[src/rtl/hazard_ctrl_mc.sv]
// Pipeline hazard controller: operand forwarding, load-use / memory / multi-cycle-EX stalls, branch flush.
// Optional perf counters (stall_cycles, flush_events) enabled by defining HAZARD_PERF_CNT_EN.
module hazard_ctrl_mc #(
    parameter int unsigned REG_AW   = 5,
    parameter int unsigned LOAD_LAT = 1
) (
    input  logic              clk,
    input  logic              rst,
    input  logic [REG_AW-1:0] rs1_d,
    input  logic [REG_AW-1:0] rs2_d,
    input  logic              dmem_write_d,
    input  logic [REG_AW-1:0] rs1_x,
    input  logic [REG_AW-1:0] rs2_x,
    input  logic [REG_AW-1:0] rd_x,
    input  logic              is_load_x,
    input  logic              pc_src_x,
    input  logic              ex_busy_x,
    input  logic [REG_AW-1:0] rd_m,
    input  logic [REG_AW-1:0] rs2_m,
    input  logic              reg_write_m,
    input  logic              dmem_write_m,
    input  logic              dmem_req_m,
    input  logic              dmem_ready_m,
    input  logic [REG_AW-1:0] rd_w,
    input  logic              reg_write_w,
    output logic              stall_f,
    output logic              stall_d,
    output logic              stall_x,
    output logic              stall_m,
    output logic              flush_d,
    output logic              flush_x,
    output logic              flush_w,
    output logic [1:0]        forward_a_x,
    output logic [1:0]        forward_b_x,
`ifdef HAZARD_PERF_CNT_EN
    output logic [31:0]       stall_cycles,
    output logic [31:0]       flush_events,
`endif
    output logic              forward_m
);

    typedef enum logic [1:0] {RUN, LU_STALL, MEM_WAIT, EX_WAIT} state_t;

    localparam logic [1:0] CNT_INIT = (LOAD_LAT > 1) ? 2'(LOAD_LAT - 2) : 2'd0;

    state_t     state_q, state_d;
    logic [1:0] cnt_q, cnt_d;
    logic       lu_pend_q, lu_pend_d;

    logic mem_wait, lu_hit, lu_active;
    logic st_f, st_d, st_x, st_m, fl_d, fl_x, fl_w;

    always_comb begin
        forward_a_x = 2'b00;
        if (rs1_x != '0 && reg_write_m && rs1_x == rd_m)      forward_a_x = 2'b10;
        else if (rs1_x != '0 && reg_write_w && rs1_x == rd_w) forward_a_x = 2'b01;
        forward_b_x = 2'b00;
        if (rs2_x != '0 && reg_write_m && rs2_x == rd_m)      forward_b_x = 2'b10;
        else if (rs2_x != '0 && reg_write_w && rs2_x == rd_w) forward_b_x = 2'b01;
    end

    assign forward_m = (rs2_m != '0) & reg_write_w & dmem_write_m & (rs2_m == rd_w);

    assign mem_wait = dmem_req_m & ~dmem_ready_m;
    assign lu_hit   = is_load_x & (rd_x != '0) &
                      ((rs1_d == rd_x) | ((rs2_d == rd_x) & ~dmem_write_d));
    // A wait that pre-empted LU_STALL leaves lu_pend_q set; the first cycle after
    // the wait drops is treated as an LU_STALL cycle so the total stall stays exact.
    assign lu_active = (state_q == LU_STALL) ||
                       (((state_q == MEM_WAIT) || (state_q == EX_WAIT)) && lu_pend_q);

    always_comb begin
        state_d   = RUN;
        cnt_d     = cnt_q;
        lu_pend_d = lu_pend_q;
        st_f = 1'b0; st_d = 1'b0; st_x = 1'b0; st_m = 1'b0;
        fl_d = 1'b0; fl_x = 1'b0; fl_w = 1'b0;
        if (mem_wait) begin
            st_f = 1'b1; st_d = 1'b1; st_x = 1'b1; st_m = 1'b1; fl_w = 1'b1;
            state_d = MEM_WAIT;
            if (state_q == LU_STALL) lu_pend_d = 1'b1;
        end else if (ex_busy_x) begin
            st_f = 1'b1; st_d = 1'b1; st_x = 1'b1;
            state_d = EX_WAIT;
            if (state_q == LU_STALL) lu_pend_d = 1'b1;
        end else if (lu_active) begin
            st_f = 1'b1; st_d = 1'b1; fl_x = 1'b1;
            lu_pend_d = 1'b0;
            if (cnt_q != 2'd0) begin
                state_d = LU_STALL;
                cnt_d   = cnt_q - 2'd1;
            end
        end else if (lu_hit) begin
            st_f = 1'b1; st_d = 1'b1; fl_x = 1'b1;
            if (LOAD_LAT > 1) begin
                state_d = LU_STALL;
                cnt_d   = CNT_INIT;
            end
        end else if (pc_src_x) begin
            fl_d = 1'b1; fl_x = 1'b1;
        end
    end

    always_ff @(posedge clk or posedge rst) begin
        if (rst) begin
            state_q   <= RUN;
            cnt_q     <= 2'd0;
            lu_pend_q <= 1'b0;
        end else begin
            state_q   <= state_d;
            cnt_q     <= cnt_d;
            lu_pend_q <= lu_pend_d;
        end
    end

    assign stall_f = ~rst & st_f;
    assign stall_d = ~rst & st_d;
    assign stall_x = ~rst & st_x;
    assign stall_m = ~rst & st_m;
    assign flush_d = ~rst & fl_d;
    assign flush_x = ~rst & fl_x;
    assign flush_w = ~rst & fl_w;

`ifdef HAZARD_PERF_CNT_EN
    logic [31:0] stall_cnt_q, flush_cnt_q;

    always_ff @(posedge clk or posedge rst) begin
        if (rst) begin
            stall_cnt_q <= '0;
            flush_cnt_q <= '0;
        end else begin
            if (stall_f && stall_cnt_q != '1) stall_cnt_q <= stall_cnt_q + 32'd1;
            if (flush_d && flush_cnt_q != '1) flush_cnt_q <= flush_cnt_q + 32'd1;
        end
    end

    assign stall_cycles = stall_cnt_q;
    assign flush_events = flush_cnt_q;
`endif

endmodule

[config.mk]
export PLATFORM = asap7
export DESIGN_NAME = hazard_ctrl_mc
export DESIGN_NICKNAME = d
export VERILOG_FILES = /design/src/rtl/hazard_ctrl_mc.sv
export SDC_FILE = /design/constraint.sdc
export NUM_CORES = 1
export LEC_CHECK = 0
export BUFFER_PORTS_ARGS = -buffer_cell BUFx2_ASAP7_75t_R
export CORE_MARGIN = 1
export CORE_UTILIZATION = 30
export CORNER = TC
export DETAILED_ROUTE_END_ITERATION = 12
export PLACE_DENSITY_LB_ADDON = 0.25
export SYNTH_ARGS = -nofsm -noshare
export SYNTH_HDL_FRONTEND = slang
export SYNTH_SLANG_ARGS = --single-unit
[constraint.sdc]
# times in ps, capacitances in fF
create_clock -name clk -period 222 [get_ports clk]
set_input_delay 22.2 -clock clk [delete_from_list [all_inputs] [get_ports clk]]
set_output_delay 22.2 -clock clk [all_outputs]
set_load 2 [all_outputs]
==> results of run 1 <==
worst min path at each step:
stage          cells after the start  startpoint    endpoint
2_1_floorplan                      1         rst    cnt_q[0]
3_3_place_gp                       2         rst   lu_pend_q
3_5_place_dp                       2         rst   lu_pend_q
4_1_cts                            2  dmem_req_m  state_q[0]
5_1_grt                            2  dmem_req_m  state_q[0]
6_report                           2  dmem_req_m  state_q[0]
final cells by class:
cell class              count  area (um2)
flip-flops and latches      5       1.895
inverters                   9      0.4082
well taps                  48       1.400
clock buffers               4      0.2916
multi-input cells          83       10.50
repair buffers             66       4.913
tie cells                   5      0.2187
fillers                   204       22.72
stage by stage:
stage / cells / area [um2] / setup TNS, ps / total power (uW)
2_1_floorplan: 105 / 13.28 / 0 / 75.21
3_3_place_gp: 215 / 19.20 / 0 / 103.4
3_5_place_dp: 215 / 19.20 / 0 / 104.1
4_1_cts: 220 / 19.62 / -85.01 / 134.5
5_1_grt: 220 / 19.62 / -116.3 / 138.9
6_report: 220 / 19.62 / -81.72 / 133.6
layer usage:
metal	routed length (um)	part of all wire	vias to the layer above
M1	-	-	487
M2	119	0.37	602
M3	136	0.42	89
M4	53	0.16	20
M5	16	0.049	0
M6	0	0	0
M7	0	0	-
cells by family (layout without fill, tap and decap cells):
| logic type | Yosys count | in the layout | share of synthesized area |
|---|---|---|---|
| buf+inv | 12 | 79 | 0.05117 |
| other cells | 1 | 5 | 0.003337 |
| compound gates | 17 | 17 | 0.1379 |
| simple gates | 32 | 32 | 0.2469 |
| flops | 5 | 5 | 0.1446 |
| xor+xnor | 34 | 34 | 0.4160 |
worst max-delay path, cell delays in order (launching register included):
cell	delay, ps
DFFASRHQNx1	61
AND2x2	26
AOI21x1	15
OR3x1	31
OA211x2	37
BUFx3	22
flip-flops by register name, summed over array words and instances (netlist names):
register,flops
lu_pend_q,1
cnt_q,2
state_q,2
cell usage in the layout (no fill, tap or decap):
| master | count |
|---|---|
| OR5x1 | 3 |
| OR3x1 | 1 |
| BUFx3 | 7 |
| OA211x2 | 3 |
| NOR2x1 | 1 |
| INVx2 | 1 |
| AND4x2 | 2 |
| NAND2x1 | 5 |
| DFFASRHQNx1 | 5 |
| INVx1 | 8 |
| OA21x2 | 2 |
| AO21x1 | 6 |
| AOI22x1 | 1 |
| AOI21x1 | 3 |
| AND3x1 | 3 |
| XNOR2x2 | 26 |
| OAI21x1 | 2 |
| AND4x1 | 5 |
| OR2x2 | 1 |
| AND5x1 | 1 |
| NOR2x2 | 2 |
| TIEHIx1 | 5 |
| XOR2x2 | 8 |
| AND2x2 | 3 |
| OR4x1 | 5 |
| BUFx2 | 63 |
report_power, final:
group / internal, uW / switching, uW
clock network: 18.0 / 11.0
logic: 49.3 / 31.2
registers: 21.7 / 2.38
timing repair:
| action | CTS | global route |
|---|---|---|
| gates cloned | 0 | 0 |
| hold endpoints to repair | 5 | 0 |
| setup buffers | 0 | 0 |
| endpoints found under the setup margin | 4 | 4 |
| hold buffers | 1 | 0 |
| pin swaps | 4 | 0 |
| resized for setup | 4 | 0 |
==> out/qor.yml, run 1 <==
grt_use_m2: 0.1148
wl_per_cell_um: 1.477
r2r_slack_ps: 24
endpoint_kind: "primary output"
worstSkewPairLatency_ps: 36
fin_crit_ps: 250.2
initial_core_util: 0.3096
cp-start-kind: "flip-flop"
critPathMaxFanout: 4
synth_cell_type_count: 26
yosys_warnings: 1
drtPass1Iterations: 3
maxSlewViolCount: 0
cts.sinks: 5
hold_viol: 0
vias: 1198
grt-ovfl-total: 0
drc: 0
synth_top_area_share: 0.3181
netlist_instances: 101
critPathLaunch: "state_q[1]"
violations: "setup timing"
yosysMostFrequentCell: "XNOR2x2"
port_buffers: 62
fin_crit_sh: 1.127
grt_pass1_wl_um: 548
diodes: 0
vias_per_cell: 5.445
p_per_area_mw_per_mm2: 6810
syn_to_final_growth_pct: 49.73
reg2reg_to: "cnt_q[0]"
avgSynthCellArea_um2: 0.1298
grt_use_m3: 0.1017
hold_slack_ps: 1.010
drt_iter0_drc: 6
drive_gt1_frac: 0.6860
core_area_um2: 42.34
peakVddDrop_mv: 1.051
cp.arrival_ps: 228
cts_buffer_depth: 2
grt_use_total: 0.05687
grt_max_degree: 10
clkTransAtPathRegs_ps: 12
synth_seq_cells: 5
fmax_mhz: 3997
ios: 63
dp_slack_ps: 5.209
dp_hpwl_um: 300.2
outcome: "finished, violations left"
cp.required_ps: 200
synth_area_leaders: "XNOR2x2 (32%), DFFASRHQNx1 (14%), XOR2x2 (9.8%)"
htreeDepth: 1
critPathCapture: "stall_f"
cts_made_buffers: 3
globalRoute.busiestLayer: "M2"
postRouteAntennaNets: 0
die_h_um: 8.609
final_util: 0.4635
die_area_um2: 74.11
r2r_start: "state_q[1]"
crit_type: "flip-flop to primary output"
yosysSeqAreaShare: 0.1446
root_buffer: "BUFx2"
ys_async_sr_fraction: 1.000
place.gp.congestion: 0.5541
hp-class: "input port to flip-flop"
synthTopCellsByCount: "XNOR2x2 (26), INVx1 (8), XOR2x2 (8), AO21x1 (6)"
finalWirelength_um: 325
grt_pass1_vias: 1232
yosysTopAreaCell: "XNOR2x2"
m4_usage: 0.04169
slew_headroom: 0.8530
leakage_uw: 0.01498
timing.final.ws_setup_ps: -28.17
setup_viol: 4
die_w_um: 8.609
synth_area_um2: 13.11
tightest_slew_ps: 47.04
cts_tree: "done"
nets: 224
fin_skew_ps: 1.664
synth_ff_type: "DFFASRHQNx1"
reg2reg_depth: 4
rows: 24
rsz0062_at_grt: "true"
max_cap_viol_count: 0
Power figures use the tool's default switching activity.
==> run 2: changes to the inputs <==
==> constraint.sdc (replaced) <==
# times in ps, capacitances in fF
create_clock -name clk -period 239 [get_ports clk]
set_input_delay 23.9 -clock clk [delete_from_list [all_inputs] [get_ports clk]]
set_output_delay 23.9 -clock clk [all_outputs]
set_load 2 [all_outputs]
==> out/qor.yml, run 2 (synthesis gave the netlist of run 1 again) <==
cp.arrival_ps: 230  # was 228 ps
cp.required_ps: 215  # was 200 ps
clkTransAtPathRegs_ps: 13  # was 12 ps
post_dp_cell_area_um2: 19.03  # was 19.20 um2
hp-class: "input port to flip-flop"  # unchanged
htreeDepth: 1  # unchanged
timing.final.ws_setup_ps: -14.83  # was -28.17 ps
reg.largest.list: "cnt_q: 2 flops, state_q: 2 flops, lu_pend_q: 1 flops"  # unchanged
violations: "setup timing"  # unchanged
place.gp.congestion: 0.5468  # was 0.5541
grt_use_total: 0.05542  # was 0.05687
syn_to_final_growth_pct: 50.39  # was 49.73%
cp-start-kind: "flip-flop"  # unchanged
ios: 63  # unchanged
port_buffers: 62  # unchanged
tightest_slew_ps: 48.00  # was 47.04 ps
drtPass1Iterations: 3  # unchanged
hold_viol: 0  # unchanged
cts.sinks: 5  # unchanged
outcome: "finished, violations left"  # unchanged
cell_internal_pwr_uw: 83.11  # was 89.02 uW
final_util: 0.4656  # was 0.4635
maxSlewViolCount: 0  # unchanged
die_w_um: 8.609  # unchanged
drive_gt1_frac: 0.6879  # was 0.6860
cts_made_buffers: 3  # unchanged
cts_tree: "done"  # unchanged
fin_area_um2: 19.71  # was 19.62 um2
fin_crit_sh: 1.062
vias: 1200  # was 1198
rows: 24  # unchanged
grt-ovfl-total: 0  # unchanged
fin_crit_ps: 253.8
grt_max_degree: 10  # unchanged
postRouteAntennaNets: 0  # unchanged
diodes: 0  # unchanged
wl_per_cell_um: 1.529  # was 1.477 um
slew_headroom: 0.8500  # was 0.8530
fin_skew_ps: 1.721  # was 1.664 ps
dp_hpwl_um: 307.2  # was 300.2 um
endpoint_kind: "primary output"  # unchanged
nets: 225  # was 224
clkPwrFrac: 0.216  # was 0.217
final_cells: 221  # was 220
worstSkewPairLatency_ps: 36  # about the same
finalWirelength_um: 338  # was 325 um
crit_type: "flip-flop to primary output"  # unchanged
grt_pass1_vias: 1253  # was 1232
core_area_um2: 42.34  # unchanged
final_cell_mix: "BUFx2 (63), XNOR2x2 (26), INVx1 (8), XOR2x2 (8), BUFx3 (8)"  # was BUFx2 (63), XNOR2x2 (26), INVx1 (8), XOR2x2 (8), BUFx3 (7)
switching_share: 0.3356  # was 0.3338
dp_slack_ps: 15.77  # was 5.209 ps
drt_iter0_drc: 4  # was 6
root_buffer: "BUFx2"  # unchanged
p_seq_frac: 0.180  # about the same
final_common_cell: "BUFx2"  # unchanged
place_inst: 213  # was 215
p_sw_uw: 41.99  # was 44.61 uW
p_per_area_mw_per_mm2: 6347  # was 6810 mW/mm2
max_cap_viol_count: 0  # unchanged
critPathMaxFanout: 4  # unchanged
rsz0062_at_grt: "true"  # unchanged
peakVddDrop_mv: 1.062  # was 1.051 mV
leakage_uw: 0.01510  # was 0.01498 uW
die_area_um2: 74.11  # unchanged
cts_buffer_depth: 2  # unchanged
initial_core_util: 0.3096  # unchanged
drc: 0  # unchanged
grt_pass1_wl_um: 532  # was 548 um
vias_per_cell: 5.430  # was 5.445
comb_power_share: 0.604  # was 0.603
fmax_mhz: 3940
setup_viol: 3  # was 4
fin_tns_setup_ps: -30.33  # was -81.72 ps
die_h_um: 8.609  # unchanged
[run 2: changes by cell type in the layout (fill, tap and decap cells not counted)]
| cell | delta |
|---|---|
| BUFx3 | +1 |
[run 2: cell type report]
| type | instances | area [um2] |
|---|---|---|
| flip-flops and latches | 5 | 1.895 |
| repair buffers | 67 | 5.001 |
| multi-input cells | 83 | 10.50 |
| inverters | 9 | 0.4082 |
| clock buffers | 4 | 0.2916 |
| fillers | 215 | 22.63 |
| well taps | 48 | 1.400 |
| tie cells | 5 | 0.2187 |
[run 2: power groups by stage]
stage / registers [uW] / logic [uW] / clock network, uW
after floorplan: 22.7 / 47.2 / 0
after global placement: 22.8 / 72.2 / 0
after detailed placement: 23.1 / 73.1 / 0
after CTS: 22.6 / 75.2 / 27.4
after global routing: 22.8 / 78.7 / 28.3
final: 22.6 / 75.5 / 27.0
[run 2: what timing repair did]
action / in CTS / in global routing
hold buffers: 1 / 0
endpoints found under the setup margin: 4 / 4
gates resized for setup: 3 / 1
setup buffers: 2 / 1
hold endpoints to repair: 5 / 0
pin swaps: 2 / 1
[run 2: layer usage]
metal,track usage,wire length [um],vias to the layer above
M3,0.1000,144,97
M6,0,0,0
M2,0.1108,121,595
M5,0.02529,20,0
M4,0.03675,51,19
M7,0,0,-
M1,-,-,489
[run 2: stage by stage]
step	hold WS, ps	total power, uW
6_report	2.124	125.1
2_1_floorplan	10.32	69.86
3_3_place_gp	32.83	95.04
5_1_grt	1.680	129.7
4_1_cts	1.513	125.2
3_5_place_dp	32.79	96.16
[run 2: worst paths after layout]
path                            slack [ps]         end  depth (start not counted)  startpoint
worst max-delay path                   -15     stall_d                          5  state_q[1]
worst min-delay path                     2  state_q[0]                          2  dmem_req_m
worst max register to register          22    cnt_q[0]                          6  state_q[1]
worst min register to register          60    cnt_q[1]                          1    cnt_q[1]
max in group asynchronous              213   lu_pend_q                          3         rst
min in group asynchronous               10  state_q[0]                          3         rst
[run 2: worst max-delay path, cell delays in order, from the launching register on]
cell and delay [ps]:
DFFASRHQNx1 62, AND2x2 27, AOI21x1 15, OR3x1 31
OA211x2 37, BUFx3 22
==> run 3: changes to the inputs <==
--- a/config.mk
+++ b/config.mk
@@ -5,11 +5,11 @@
 export SDC_FILE = /design/constraint.sdc
 export NUM_CORES = 1
 export LEC_CHECK = 0
-export BUFFER_PORTS_ARGS = -buffer_cell BUFx2_ASAP7_75t_R
 export CORE_MARGIN = 1
 export CORE_UTILIZATION = 30
 export CORNER = TC
 export DETAILED_ROUTE_END_ITERATION = 12
+export DONT_BUFFER_PORTS = 1
 export PLACE_DENSITY_LB_ADDON = 0.25
 export SYNTH_ARGS = -nofsm -noshare
 export SYNTH_HDL_FRONTEND = slang
==> constraint.sdc (replaced) <==
# times in ps, capacitances in fF
create_clock -name clk -period 210 [get_ports clk]
set_input_delay 21 -clock clk [delete_from_list [all_inputs] [get_ports clk]]
set_output_delay 21 -clock clk [all_outputs]
set_load 2 [all_outputs]
==> out/qor.yml, run 3 (synthesis gave the netlist of run 1 again) <==
place.gp.congestion: 0.5453  # was 0.5468
dp_hpwl_um: 265.1  # was 307.2 um
nets: 164  # was 225
cts_made_buffers: 3  # unchanged
peakVddDrop_mv: 1.360  # was 1.062 mV
hold_viol: 0  # unchanged
cp.arrival_ps: 217  # was 230 ps
tightest_slew_ps: 60.88  # was 48.00 ps
clkTransAtPathRegs_ps: 12  # was 13 ps
root_buffer: "BUFx2"  # unchanged
violations: "setup timing"  # unchanged
finalWirelength_um: 294  # was 338 um
critPathMaxFanout: 4  # unchanged
die_w_um: 8.609  # unchanged
maxSlewViolCount: 0  # unchanged
grt-ovfl-total: 0  # unchanged
hp-class: "input port to flip-flop"  # unchanged
cp.required_ps: 189  # was 215 ps
die_area_um2: 74.11  # unchanged
port_buffers: 0  # was 62
crit_family: "flip-flops"  # unchanged
grt_pass1_wl_um: 457  # was 532 um
cp_slowest_cell: "DFFASRHQNx1"  # unchanged
vias_per_cell: 6.006  # was 5.430
cts_buffer_depth: 2  # unchanged
worstSkewPairLatency_ps: 36  # about the same
leakage_uw: 0.01019  # was 0.01510 uW
vias: 961  # was 1200
core_area_um2: 42.34  # unchanged
slew_headroom: 0.8098  # was 0.8500
initial_core_util: 0.3096  # unchanged
critPathBufInv: 0  # was 1
drc: 0  # unchanged
fin_crit_sh: 1.133
fin_crit_ps: 238.0
drive_gt1_frac: 0.5179  # was 0.6879
wl_per_cell_um: 1.838  # was 1.529 um
max_cap_viol_count: 0  # unchanged
fmax_mhz: 4202
reg.largest.list: "cnt_q: 2 flops, state_q: 2 flops, lu_pend_q: 1 flops"  # unchanged
cts.sinks: 5  # unchanged
ios: 63  # unchanged
endpoint_kind: "primary output"  # unchanged
final_cell_mix: "XNOR2x2 (26), INVx1 (8), XOR2x2 (8), BUFx2 (8), AO21x1 (6)"  # was BUFx2 (63), XNOR2x2 (26), INVx1 (8), XOR2x2 (8), BUFx3 (8)
rows: 24  # unchanged
comb_power_share: 0.510  # was 0.604
fin_tns_setup_ps: -95.21  # was -30.33 ps
grt_use_total: 0.04839  # was 0.05542
p_seq_frac: 0.222  # was 0.180
outcome: "finished, violations left"  # unchanged
drtPass1Iterations: 3  # unchanged
diodes: 0  # unchanged
crit_type: "flip-flop to primary output"  # unchanged
rsz0062_at_grt: "true"  # unchanged
fin_skew_ps: 1.670  # was 1.721 ps
htreeDepth: 1  # unchanged
die_h_um: 8.609  # unchanged
drt_iter0_drc: 18  # was 4
cell_internal_pwr_uw: 80.33  # was 83.11 uW
hold_slack_ps: 5.891  # was 2.124 ps
grt_pass1_vias: 1022  # was 1253
setup_viol: 4  # was 3
p_per_area_mw_per_mm2: 7586  # was 6347 mW/mm2
p_sw_uw: 34.80  # was 41.99 uW
cp-start-kind: "flip-flop"  # unchanged
grt_max_degree: 10  # unchanged
slowest_delay_ps: 61  # was 62 ps
final_common_cell: "XNOR2x2"  # was BUFx2
syn_to_final_growth_pct: 15.80  # was 50.39%
postRouteAntennaNets: 0  # unchanged
dp_slack_ps: 8.542  # was 15.77 ps
clkPwrFrac: 0.267  # was 0.216
cts_tree: "done"  # unchanged
switching_share: 0.3022  # was 0.3356
timing.final.ws_setup_ps: -27.99  # was -14.83 ps
crit_chain: "AND2x2 -> AOI21x1 -> OR3x1 -> OA211x2"  # was AND2x2 -> AOI21x1 -> OR3x1 -> OA211x2 -> BUFx3
[run 3: cell types whose count changed in the layout (fill, tap and decap cells not counted), sizes merged]
cell and change:
BUF -61
[run 3: worst register-to-register path, stage by stage (launching register included)]
cell         delay, ps
DFFASRHQNx1         63
AND2x2              29
AO21x1              29
AO21x1              28
AOI22x1             15
BUFx2               19
[run 3: path summary, 6_finish.rpt]
path / end / depth (start not counted) / slack (ps) / from
worst max-delay path: stall_f / 4 / -28 / state_q[1]
worst min-delay path: state_q[1] / 1 / 6 / ex_busy_x
worst max register to register: state_q[0] / 5 / 11 / state_q[1]
worst min register to register: cnt_q[1] / 1 / 62 / cnt_q[1]
max in group asynchronous: lu_pend_q / 3 / 183 / rst
min in group asynchronous: cnt_q[1] / 3 / 9 / rst
[run 3: layout make-up]
type / instances / area [um2]
Fill cell: 208 / 27.16
Multi-Input combinational cell: 83 / 10.50
Sequential cell: 5 / 1.895
Tap cell: 48 / 1.400
Timing Repair Buffer: 6 / 0.4666
Inverter: 9 / 0.4082
Clock buffer: 4 / 0.2916
Tie cell: 5 / 0.2187
[run 3: layer usage]
layer  GRT usage  routed length (um)  vias up
M1             -                   -      367
M2       0.08021                  88      474
M3       0.08565                 115       97
M4       0.05047                  67       23
M5       0.02471                  23        0
M6             0                   0        0
M7             0                   0        -
[run 3: what timing repair did]
item                                    CTS  global route
gates resized for setup                   0             0
endpoints found under the setup margin    4             4
hold buffers                              4             0
gates cloned                              0             0
hold endpoints to repair                  6             0
setup buffers                             2             0
[run 3: through the flow]
stage	instance area (um2)	util	instances	total power (uW)
detailed placement	14.42	0.3406	150	81.04
global placement	14.42	0.3406	150	80.32
floorplan	13.28	-	105	79.51
finish	15.18	0.3585	160	115.1
global route	15.18	0.3585	160	118.8
CTS	15.18	0.3585	160	115.4
[run 3: power groups by stage]
stage / Sequential (uW) / Combinational (uW) / Clock (uW)
finish: 25.6 / 58.8 / 30.8
global route: 25.7 / 61.2 / 31.9
CTS: 25.6 / 59.0 / 30.8
detailed placement: 26.1 / 54.9 / 0
global placement: 26.0 / 54.3 / 0
floorplan: 25.8 / 53.7 / 0
